### src/rtl/svc_soc_run_ctrl.sv
`default_nettype none
// ============================================================================
// Module      : svc_soc_run_ctrl
// Description : Run-lifecycle sequencer for the simulated RISC-V SoC.
//               Holds the CPU in reset and then releases it. It watches for
//               halt (ebreak), trap or watchdog expiry, then stops the CPU.
//               It waits for the UART transmitter to drain and publishes a
//               single done/pass verdict used by the sim top to end the run.
//
// Ports       : clk         system clock
//               rst_n       asynchronous active-low reset
//               start       pulse, begins a run from IDLE or DONE
//               cpu_halt    CPU retired ebreak (sampled in RUN only)
//               cpu_trap    CPU illegal instruction / misaligned access
//               cpu_retire  one instruction retired this cycle
//               uart_busy   UART TX FIFO non-empty or shifting
//               cpu_rst_n   active-low reset to CPU and memories
//               cpu_run     CPU clock enable
//               running     high in RUN
//               done        high in DONE
//               pass        verdict, valid (and only ever high) in DONE
//               status      0 none, 1 halt, 2 trap, 3 timeout
//               drain_err   DRAIN ended by DRAIN_TIMEOUT
//               cycles      RUN cycles of the current/last run
//               instret     retired instructions of the current/last run
//
// Revision    : 1.0 - initial release
// ============================================================================
module svc_soc_run_ctrl #(
    parameter int unsigned RESET_HOLD       = 8,
    parameter int unsigned WATCHDOG_CYCLES  = 1_000_000,
    parameter int unsigned UART_IDLE_CYCLES = 4,
    parameter int unsigned DRAIN_TIMEOUT    = 100_000
) (
    input  logic        clk,
    input  logic        rst_n,
    input  logic        start,
    input  logic        cpu_halt,
    input  logic        cpu_trap,
    input  logic        cpu_retire,
    input  logic        uart_busy,
    output logic        cpu_rst_n,
    output logic        cpu_run,
    output logic        running,
    output logic        done,
    output logic        pass,
    output logic [1:0]  status,
    output logic        drain_err,
    output logic [31:0] cycles,
    output logic [31:0] instret
);

    // ------------------------------------------------------------------------
    // Constants. Internal counters carry one bit more than strictly needed so
    // the terminal value is always representable and never wraps to zero.
    // ------------------------------------------------------------------------
    localparam int unsigned c_hold_w  = $clog2(RESET_HOLD) + 1;
    localparam int unsigned c_idle_w  = $clog2(UART_IDLE_CYCLES) + 1;
    localparam int unsigned c_drain_w = $clog2(DRAIN_TIMEOUT) + 1;

    localparam logic [c_hold_w-1:0]  c_hold_last   = c_hold_w'(RESET_HOLD - 1);
    localparam logic [c_idle_w-1:0]  c_idle_target = c_idle_w'(UART_IDLE_CYCLES);
    localparam logic [c_drain_w-1:0] c_drain_limit = c_drain_w'(DRAIN_TIMEOUT);
    localparam logic [31:0]          c_wd_last     = 32'(WATCHDOG_CYCLES - 1);
    localparam logic [31:0]          c_cnt_max     = 32'hFFFF_FFFF;

    localparam logic [1:0] c_status_none    = 2'd0;
    localparam logic [1:0] c_status_halt    = 2'd1;
    localparam logic [1:0] c_status_trap    = 2'd2;
    localparam logic [1:0] c_status_timeout = 2'd3;

    typedef enum logic [2:0] {
        ST_IDLE  = 3'd0,
        ST_RESET = 3'd1,
        ST_RUN   = 3'd2,
        ST_DRAIN = 3'd3,
        ST_DONE  = 3'd4
    } state_t;

    // ------------------------------------------------------------------------
    // State and registered outputs
    // ------------------------------------------------------------------------
    state_t               r_state;
    logic [c_hold_w-1:0]  r_hold_cnt;
    logic [c_idle_w-1:0]  r_idle_cnt;
    logic [c_drain_w-1:0] r_drain_cnt;

    logic        r_cpu_rst_n;
    logic        r_cpu_run;
    logic        r_running;
    logic        r_done;
    logic        r_pass;
    logic [1:0]  r_status;
    logic        r_drain_err;
    logic [31:0] r_cycles;
    logic [31:0] r_instret;

    // ------------------------------------------------------------------------
    // Next-value helpers
    // ------------------------------------------------------------------------
    logic [31:0]          w_cycles_next;
    logic [31:0]          w_instret_next;
    logic                 w_wd_expire;
    logic [c_idle_w-1:0]  w_idle_next;
    logic [c_drain_w-1:0] w_drain_next;
    logic                 w_idle_reached;
    logic                 w_drain_expired;

    always_comb begin
        // Saturating run counters
        w_cycles_next  = (r_cycles == c_cnt_max) ? r_cycles : r_cycles + 32'd1;
        w_instret_next = r_instret;
        if (cpu_retire && (r_instret != c_cnt_max)) begin
            w_instret_next = r_instret + 32'd1;
        end

        // The watchdog compares the pre-increment count, so the expiry cycle
        // itself is still counted and a timeout leaves cycles at the limit.
        w_wd_expire = (r_cycles == c_wd_last);

        // Quiet-time counter restarts on any busy cycle
        w_idle_next     = uart_busy ? '0 : r_idle_cnt + c_idle_w'(1);
        w_drain_next    = r_drain_cnt + c_drain_w'(1);
        w_idle_reached  = (w_idle_next == c_idle_target);
        w_drain_expired = (w_drain_next == c_drain_limit);
    end

    // ------------------------------------------------------------------------
    // Sequencer
    // ------------------------------------------------------------------------
    always_ff @(posedge clk or negedge rst_n) begin
        if (!rst_n) begin
            r_state     <= ST_IDLE;
            r_hold_cnt  <= '0;
            r_idle_cnt  <= '0;
            r_drain_cnt <= '0;
            r_cpu_rst_n <= 1'b0;
            r_cpu_run   <= 1'b0;
            r_running   <= 1'b0;
            r_done      <= 1'b0;
            r_pass      <= 1'b0;
            r_status    <= c_status_none;
            r_drain_err <= 1'b0;
            r_cycles    <= '0;
            r_instret   <= '0;
        end else begin
            case (r_state)
                // A new run can begin either from power-up or after a verdict;
                // the previous run's results are wiped on entry to RESET.
                ST_IDLE, ST_DONE: begin
                    if (start) begin
                        r_state     <= ST_RESET;
                        r_hold_cnt  <= '0;
                        r_cpu_rst_n <= 1'b0;
                        r_cpu_run   <= 1'b0;
                        r_running   <= 1'b0;
                        r_done      <= 1'b0;
                        r_pass      <= 1'b0;
                        r_status    <= c_status_none;
                        r_drain_err <= 1'b0;
                        r_cycles    <= '0;
                        r_instret   <= '0;
                    end
                end

                ST_RESET: begin
                    if (r_hold_cnt == c_hold_last) begin
                        r_state     <= ST_RUN;
                        r_cpu_rst_n <= 1'b1;
                        r_cpu_run   <= 1'b1;
                        r_running   <= 1'b1;
                    end else begin
                        r_hold_cnt <= r_hold_cnt + c_hold_w'(1);
                    end
                end

                ST_RUN: begin
                    // The exit cycle counts towards both counters
                    r_cycles  <= w_cycles_next;
                    r_instret <= w_instret_next;
                    if (cpu_trap || cpu_halt || w_wd_expire) begin
                        if (cpu_trap) begin
                            r_status <= c_status_trap;
                        end else if (cpu_halt) begin
                            r_status <= c_status_halt;
                        end else begin
                            r_status <= c_status_timeout;
                        end
                        // CPU stays out of reset so its state can be inspected
                        r_state     <= ST_DRAIN;
                        r_cpu_run   <= 1'b0;
                        r_running   <= 1'b0;
                        r_idle_cnt  <= '0;
                        r_drain_cnt <= '0;
                    end
                end

                ST_DRAIN: begin
                    r_idle_cnt  <= w_idle_next;
                    r_drain_cnt <= w_drain_next;
                    // A clean drain takes precedence over a coincident timeout
                    if (w_idle_reached) begin
                        r_state     <= ST_DONE;
                        r_done      <= 1'b1;
                        r_drain_err <= 1'b0;
                        r_pass      <= (r_status == c_status_halt);
                    end else if (w_drain_expired) begin
                        r_state     <= ST_DONE;
                        r_done      <= 1'b1;
                        r_drain_err <= 1'b1;
                        r_pass      <= 1'b0;
                    end
                end

                default: begin
                    r_state <= ST_IDLE;
                end
            endcase
        end
    end

    // ------------------------------------------------------------------------
    // Outputs
    // ------------------------------------------------------------------------
    assign cpu_rst_n = r_cpu_rst_n;
    assign cpu_run   = r_cpu_run;
    assign running   = r_running;
    assign done      = r_done;
    assign pass      = r_pass;
    assign status    = r_status;
    assign drain_err = r_drain_err;
    assign cycles    = r_cycles;
    assign instret   = r_instret;

endmodule
`default_nettype wire
### config.mk
export PLATFORM = asap7
export DESIGN_NAME = svc_soc_run_ctrl
export DESIGN_NICKNAME = d
export VERILOG_FILES = /design/src/rtl/svc_soc_run_ctrl.sv
export SDC_FILE = /design/constraint.sdc
export NUM_CORES = 1
export LEC_CHECK = 0
export ABC_AREA = 0
export CORE_MARGIN = 1.5
export CORE_UTILIZATION = 58
export CORNER = WC
export DETAILED_ROUTE_END_ITERATION = 8
export DONT_BUFFER_PORTS = 1
export PLACE_DENSITY = 0.83
export SLEW_MARGIN = 40
export SYNTH_ARGS = -nofsm -noshare
export SYNTH_HDL_FRONTEND = slang
export SYNTH_SLANG_ARGS = --single-unit
### constraint.sdc
# times in ps, capacitances in fF
create_clock -name clk -period 590 [get_ports clk]
set_input_delay 59 -clock clk [delete_from_list [all_inputs] [get_ports clk]]
set_output_delay 59 -clock clk [all_outputs]
set_load 0.5 [all_outputs]
==> impl_metrics.toml, run 1 <==
[cells_and_area]
drive_gt1_share_pct = 19.1
finalNonFillerCells = 870
fillers = 739
area_delta_synth_final_pct = 11.7
nets = 788
antenna_cells = 0
fin_area_um2 = 96.8

[sta]
setup_viol = 0
max_freq_ghz = 1.74
worst_pin_slew_ps = 181
hold_slack_ps = 6.01
final_max_slew_viol_count = 0
setup_tns_ps = 0
slew_headroom_pct = 43.4
clock_skew_ps = 6.59
grt_setup_unrepaired = "false"
fin_crit_ps = 576
hold_violations = 0
period_share_pct = 97.7

[clocking]
cts-hold-fix-buffers = 6
numClockSinks = 99
clk_path_buf_depth = 2
numCtsBuffers = 9
cts_max_level = 3
cts_root_buffer = "BUFx4"
clk_pin_slew_ps = 39
cts_tree = "done"
postCtsSetupBuffers = 0
clkLatencyLatePin_ps = 95

[die]
die_x_um = 15.2
core_area_um2 = 145
die-area_um2 = 232
die_h_um = 15.2
start_util_pct = 59.8
rows = 44
io_pins = 79

[yosys]
yosysTopAreaCellShare_pct = 43.3
synth.most_common_cell = "INVx1"
ys_top_cells_by_count = "101 x INVx1, 99 x DFFASRHQNx1, 68 x AO21x1"
yosys-top-cells-area = "DFFASRHQNx1 43%, AO21x1 6.9%, INVx1 5.1%"
synthDistinctLibCells = 31
yosysSeqAreaShare_pct = 43.3
synth-seq-cells = 99
async_flop_share_pct = 100
netlist_instances = 653
syn_avg_cell_area_um2 = 0.133
synth-main-ff-cell = "DFFASRHQNx1"
yosys.area.top_type = "DFFASRHQNx1"
synth_area_um2 = 86.6
yosys_warnings = 1

[detailed_routing]
drc = 0
wire_per_inst_um = 2.12
top_layer = "M6"
via_count = 6657
wl_m3_um = 932
drt_iter0_drc = 188
routed_wl_mm = 1.85
antenna_left = 0
drtPass1Iterations = 4
dr_wl_m4_um = 234
m2_length_um = 607
avgViaCountPerCell = 7.65

[global_routing]
grt_pass1_wl_mm = 2.93
grt_max_degree = 100
grt_pass1_vias = 6091
gr-total-overflow = 0
track_usage_pct = 9.68

[setup_path]
reg2reg_depth = 8
arrival_ps = 644
worstSetupPathType = "flop to flop"
timing.rr.start = "instret[2]"
r2r_slack_ps = 14
r2r_end = "instret[25]"
crit_required_ps = 658
cp-end-kind = "flop"
cp_max_fo = 13
crit_path_start_kind = "flop"

[placed_design]
place.gp.congestion = 0.604
port_buffers = 0
dpl_cell_area_um2 = 94.2
dp_hpwl_mm = 1.39
dp.cells = 848

[power]
powerDensity_mw_per_mm2 = 4540
peakVddDrop_uv = 1570
p_leak_nw = 966
p_total_mw = 0.439

[job]
max-cap-violations = 0

[run_status]
run_status = "complete, no violations"

[worst_hold_path]
min_to = "r_idle_cnt[0]"
worstHoldPathCells = 4
min_path_type = "input port to flop"
min-delay-start = "uart_busy"
worst max-delay path by stage:
stage                from          end  slack, ps  depth (start not counted)
2_1_floorplan   cycles[0]   cycles[21]         17                          9
3_3_place_gp   instret[4]  instret[29]         37                          8
3_5_place_dp   instret[4]  instret[25]         27                          8
4_1_cts        instret[4]  instret[25]         22                          8
5_1_grt        instret[4]  instret[25]          3                          8
6_report       instret[2]  instret[25]         14                          8
where the power goes:
group	switching, mW	leakage, nW	internal [mW]	total (mW)
Sequential	0.0170	185	0.125	0.142
Combinational	0.133	760	0.0878	0.222
Clock	0.0459	21.0	0.0297	0.0756
Total	0.196	966	0.242	0.439
cell usage in the layout (no fill, tap or decap), types with 13 or more instances in the layout:
cell type	Yosys	final
NAND2x1	23	23
AOI21x1	17	17
DFFASRHQNx1	99	99
OR3x1	42	42
OA21x2	29	29
AO32x1	14	14
INVx1	101	101
BUFx2	43	60
AND3x1	27	27
NOR2x1	27	27
OAI21x1	34	34
TIEHIx1	1	99
AO21x1	68	68
OR5x1	18	18
OR2x2	15	15
OR4x1	29	29
AND2x2	13	13
layout make-up:
class,instances,area [um2],area share [%]
repair buffers,65,5.45,5.63
multi-input cells,406,41.2,42.6
well taps,88,2.57,2.65
clock buffers,12,1.27,1.31
tie cells,99,4.33,4.47
inverters,101,4.42,4.56
flip-flops and latches,99,37.5,38.8
logic make-up (layout without fill, tap and decap cells):
kind of cell / after synthesis / count (layout) / synth area share (%)
AND/OR/NAND/NOR: 218 / 218 / 24.1
buffers and inverters: 147 / 178 / 9.02
other: 1 / 99 / 0.0505
AO/OA/AOI/OAI: 182 / 182 / 22.4
flip-flops: 99 / 99 / 43.3
XOR/XNOR: 6 / 6 / 1.11
state kept, by name, summed over array words and instances, names as in the netlist:
name,count
cpu_rst_n,1
cycles,32
done,1
drain_err,1
instret,32
pass,1
r_drain_cnt,18
r_hold_cnt,4
r_idle_cnt,3
r_state,3
running,1
status,2
through the flow:
stage | setup WS, ps | utilization [%]
2_1_floorplan | 16.5 | -
3_3_place_gp | 36.7 | 65.0
3_5_place_dp | 27.3 | 65.0
4_1_cts | 21.9 | 66.2
5_1_grt | 2.92 | 66.8
6_report | 13.6 | 66.8
worst max-delay path, cell delays in order (launching register included):
cell and delay, ps:
DFFASRHQNx1 102, OR5x1 80, OR4x1 87, BUFx6f 49, OA31x2 53, NOR2x1 41
BUFx3 59, AO21x1 35, AO32x1 37
layer usage:
layer | global-route usage [%] | vias to the layer above
M1 | - | 2423
M5 | 2.87 | 2
M3 | 20.2 | 493
M7 | 0 | -
M4 | 3.23 | 76
M6 | 0 | 0
M2 | 20.8 | 3663
(Power assumes the default switching activity.)
==> run 2, diff against run 1 <==
--- a/config.mk
+++ b/config.mk
@@ -11,6 +11,7 @@
 export CORNER = WC
 export DETAILED_ROUTE_END_ITERATION = 8
 export DONT_BUFFER_PORTS = 1
+export GPL_TIMING_DRIVEN = 0
 export PLACE_DENSITY = 0.83
 export SLEW_MARGIN = 40
 export SYNTH_ARGS = -nofsm -noshare
==> run 2 against run 1 <==
Register-to-register slack worse by 3 ps. Worst setup slack worse by 3.0 ps. Total power up 6.4%. Utilization is 1.5 points higher. Sequential power is essentially flat. Largest cell class unchanged. Hold slack better by 3.4 ps.
==> impl_metrics.toml, run 2 (synthesized netlist as in run 1, its figures left out) <==
[power]
clkPwrFrac_pct = 17.9
p_sw_share_pct = 46.2
intPower_mw = 0.251
p_total_mw = 0.467
switchingPower_mw = 0.216
powerDensity_mw_per_mm2 = 4720
p_seq_share_pct = 30.3
peakVddDrop_uv = 1840
combPwrFrac_pct = 51.7
p_leak_nw = 1010

[die]
start_util_pct = 59.8
die_x_um = 15.2
rows = 44
core_area_um2 = 145
io_pins = 79
die-area_um2 = 232
die_h_um = 15.2

[setup_path]
crit_path_start_kind = "flop"
crit_required_ps = 666
worstSetupPathType = "flop to flop"
arrival_ps = 656
cp_max_fo = 9
cp-end-kind = "flop"

[sta]
setup_tns_ps = 0
final_max_slew_viol_count = 0
period_share_pct = 98.2
setup_ws_ps = 10.6
grt_setup_unrepaired = "false"
worst_pin_slew_ps = 107
fin_crit_ps = 579
max_freq_ghz = 1.73
clock_skew_ps = 8.50
setup_viol = 0
hold_violations = 0
slew_headroom_pct = 66.5

[clocking]
cts_root_buffer = "BUFx4"
cts_tree = "done"
numClockSinks = 99
cts_max_level = 3
numCtsBuffers = 9
clk_path_buf_depth = 2
clkLatencyLatePin_ps = 99
clk_pin_slew_ps = 46

[cells_and_area]
fin_area_um2 = 99.1
fillers = 749
area_delta_synth_final_pct = 14.3
drive_gt1_share_pct = 22.1
antenna_cells = 0
ff_latch_area_um2 = 37.5
multiInputGateArea_um2 = 41.3
layout_common_cells = "101 x INVx1, 99 x DFFASRHQNx1, 99 x TIEHIx1, 78 x BUFx2, 68 x AO21x1"
nets = 811
layout_commonest_cell = "INVx1"

[detailed_routing]
drtPass1Iterations = 4
antenna_left = 0
avgViaCountPerCell = 7.68
top_layer = "M5"
drt_iter0_drc = 259
via_count = 6891
dr_wl_m4_um = 282
wl_m3_mm = 1.00
m2_length_um = 615
wire_per_inst_um = 2.19
routed_wl_mm = 1.96
drc = 0

[global_routing]
grt_pass1_vias = 6077
grt_pass1_wl_mm = 3.03
grt_max_degree = 100
gr-total-overflow = 0
track_usage_pct = 10.1

[job]
max-cap-violations = 0

[run_status]
run_status = "complete, no violations"

[placed_design]
dpl_cell_area_um2 = 93.5
place.gp.congestion = 0.585
post-place-ws_ps = -40.0
dp_hpwl_mm = 1.42
port_buffers = 0

[worst_hold_path]
min_path_type = "input port to flop"
run 2: changes by cell type in the layout (fill, tap and decap cells not counted), sizes merged:
cell,previous run,this run
BUF,77,97
INV,101,108
run 2: metal layers:
layer / vias up / global-route usage (%)
M1: 2473 / -
M2: 3760 / 21.7
M3: 580 / 21.3
M4: 78 / 3.92
M5: 0 / 2.23
M6: 0 / 0
M7: - / 0
run 2: worst paths after layout:
| check | start | end | slack [ps] | cells past startpoint |
|---|---|---|---|---|
| worst max-delay path | r_drain_cnt[2] | r_state[2] | 11 | 8 |
| worst min-delay path | uart_busy | r_idle_cnt[1] | 9 | 4 |
| worst max register to register | r_drain_cnt[2] | r_state[2] | 11 | 8 |
| worst min register to register | cpu_rst_n | cpu_rst_n | 82 | 1 |
| max in group asynchronous | rst_n | r_drain_cnt[7] | 422 | 6 |
| min in group asynchronous | rst_n | instret[4] | 21 | 4 |
run 2: critical path, stage by stage, from the launching register on:
cell,delay [ps]
DFFASRHQNx1,118
OR4x1,66
BUFx2,52
OR3x1,64
OR5x1,79
AOI211x1,39
AO21x1,59
OA211x2,50
BUFx2,28
run 2: stage by stage:
stage / hold slack (ps) / util [%] / std cells
after global placement: 35.4 / 64.5 / 839
after global routing: 2.66 / 68.3 / 897
after floorplan: 30.8 / - / 751
final: 9.42 / 68.3 / 897
after CTS: 2.63 / 66.7 / 874
after detailed placement: 35.7 / 64.5 / 839
run 2: final cells by class:
| cell class | instances | share of cell area (%) |
|---|---|---|
| well taps | 88 | 2.59 |
| inverters | 101 | 4.46 |
| plain buffers | 45 | 3.41 |
| repair buffers | 43 | 3.97 |
| clock buffers | 9 | 0.927 |
| tie cells | 99 | 4.37 |
| flip-flops and latches | 99 | 37.9 |
| multi-input cells | 406 | 41.7 |
| clock inverters | 7 | 0.648 |
run 2: power by group through the flow:
stage          clock network, mW  registers, mW  logic, mW
6_report                  0.0838          0.142      0.242
5_1_grt                   0.0891          0.143      0.253
4_1_cts                   0.0840          0.143      0.232
3_5_place_dp                   0          0.150      0.215
3_3_place_gp                   0          0.149      0.211
2_1_floorplan                  0          0.147      0.185
run 2: timing repair:
action,CTS,global route
pin swaps,1,5
hold endpoints to repair,102,18
hold buffers,5,4
setup endpoints to repair,34,39
setup buffers,14,18
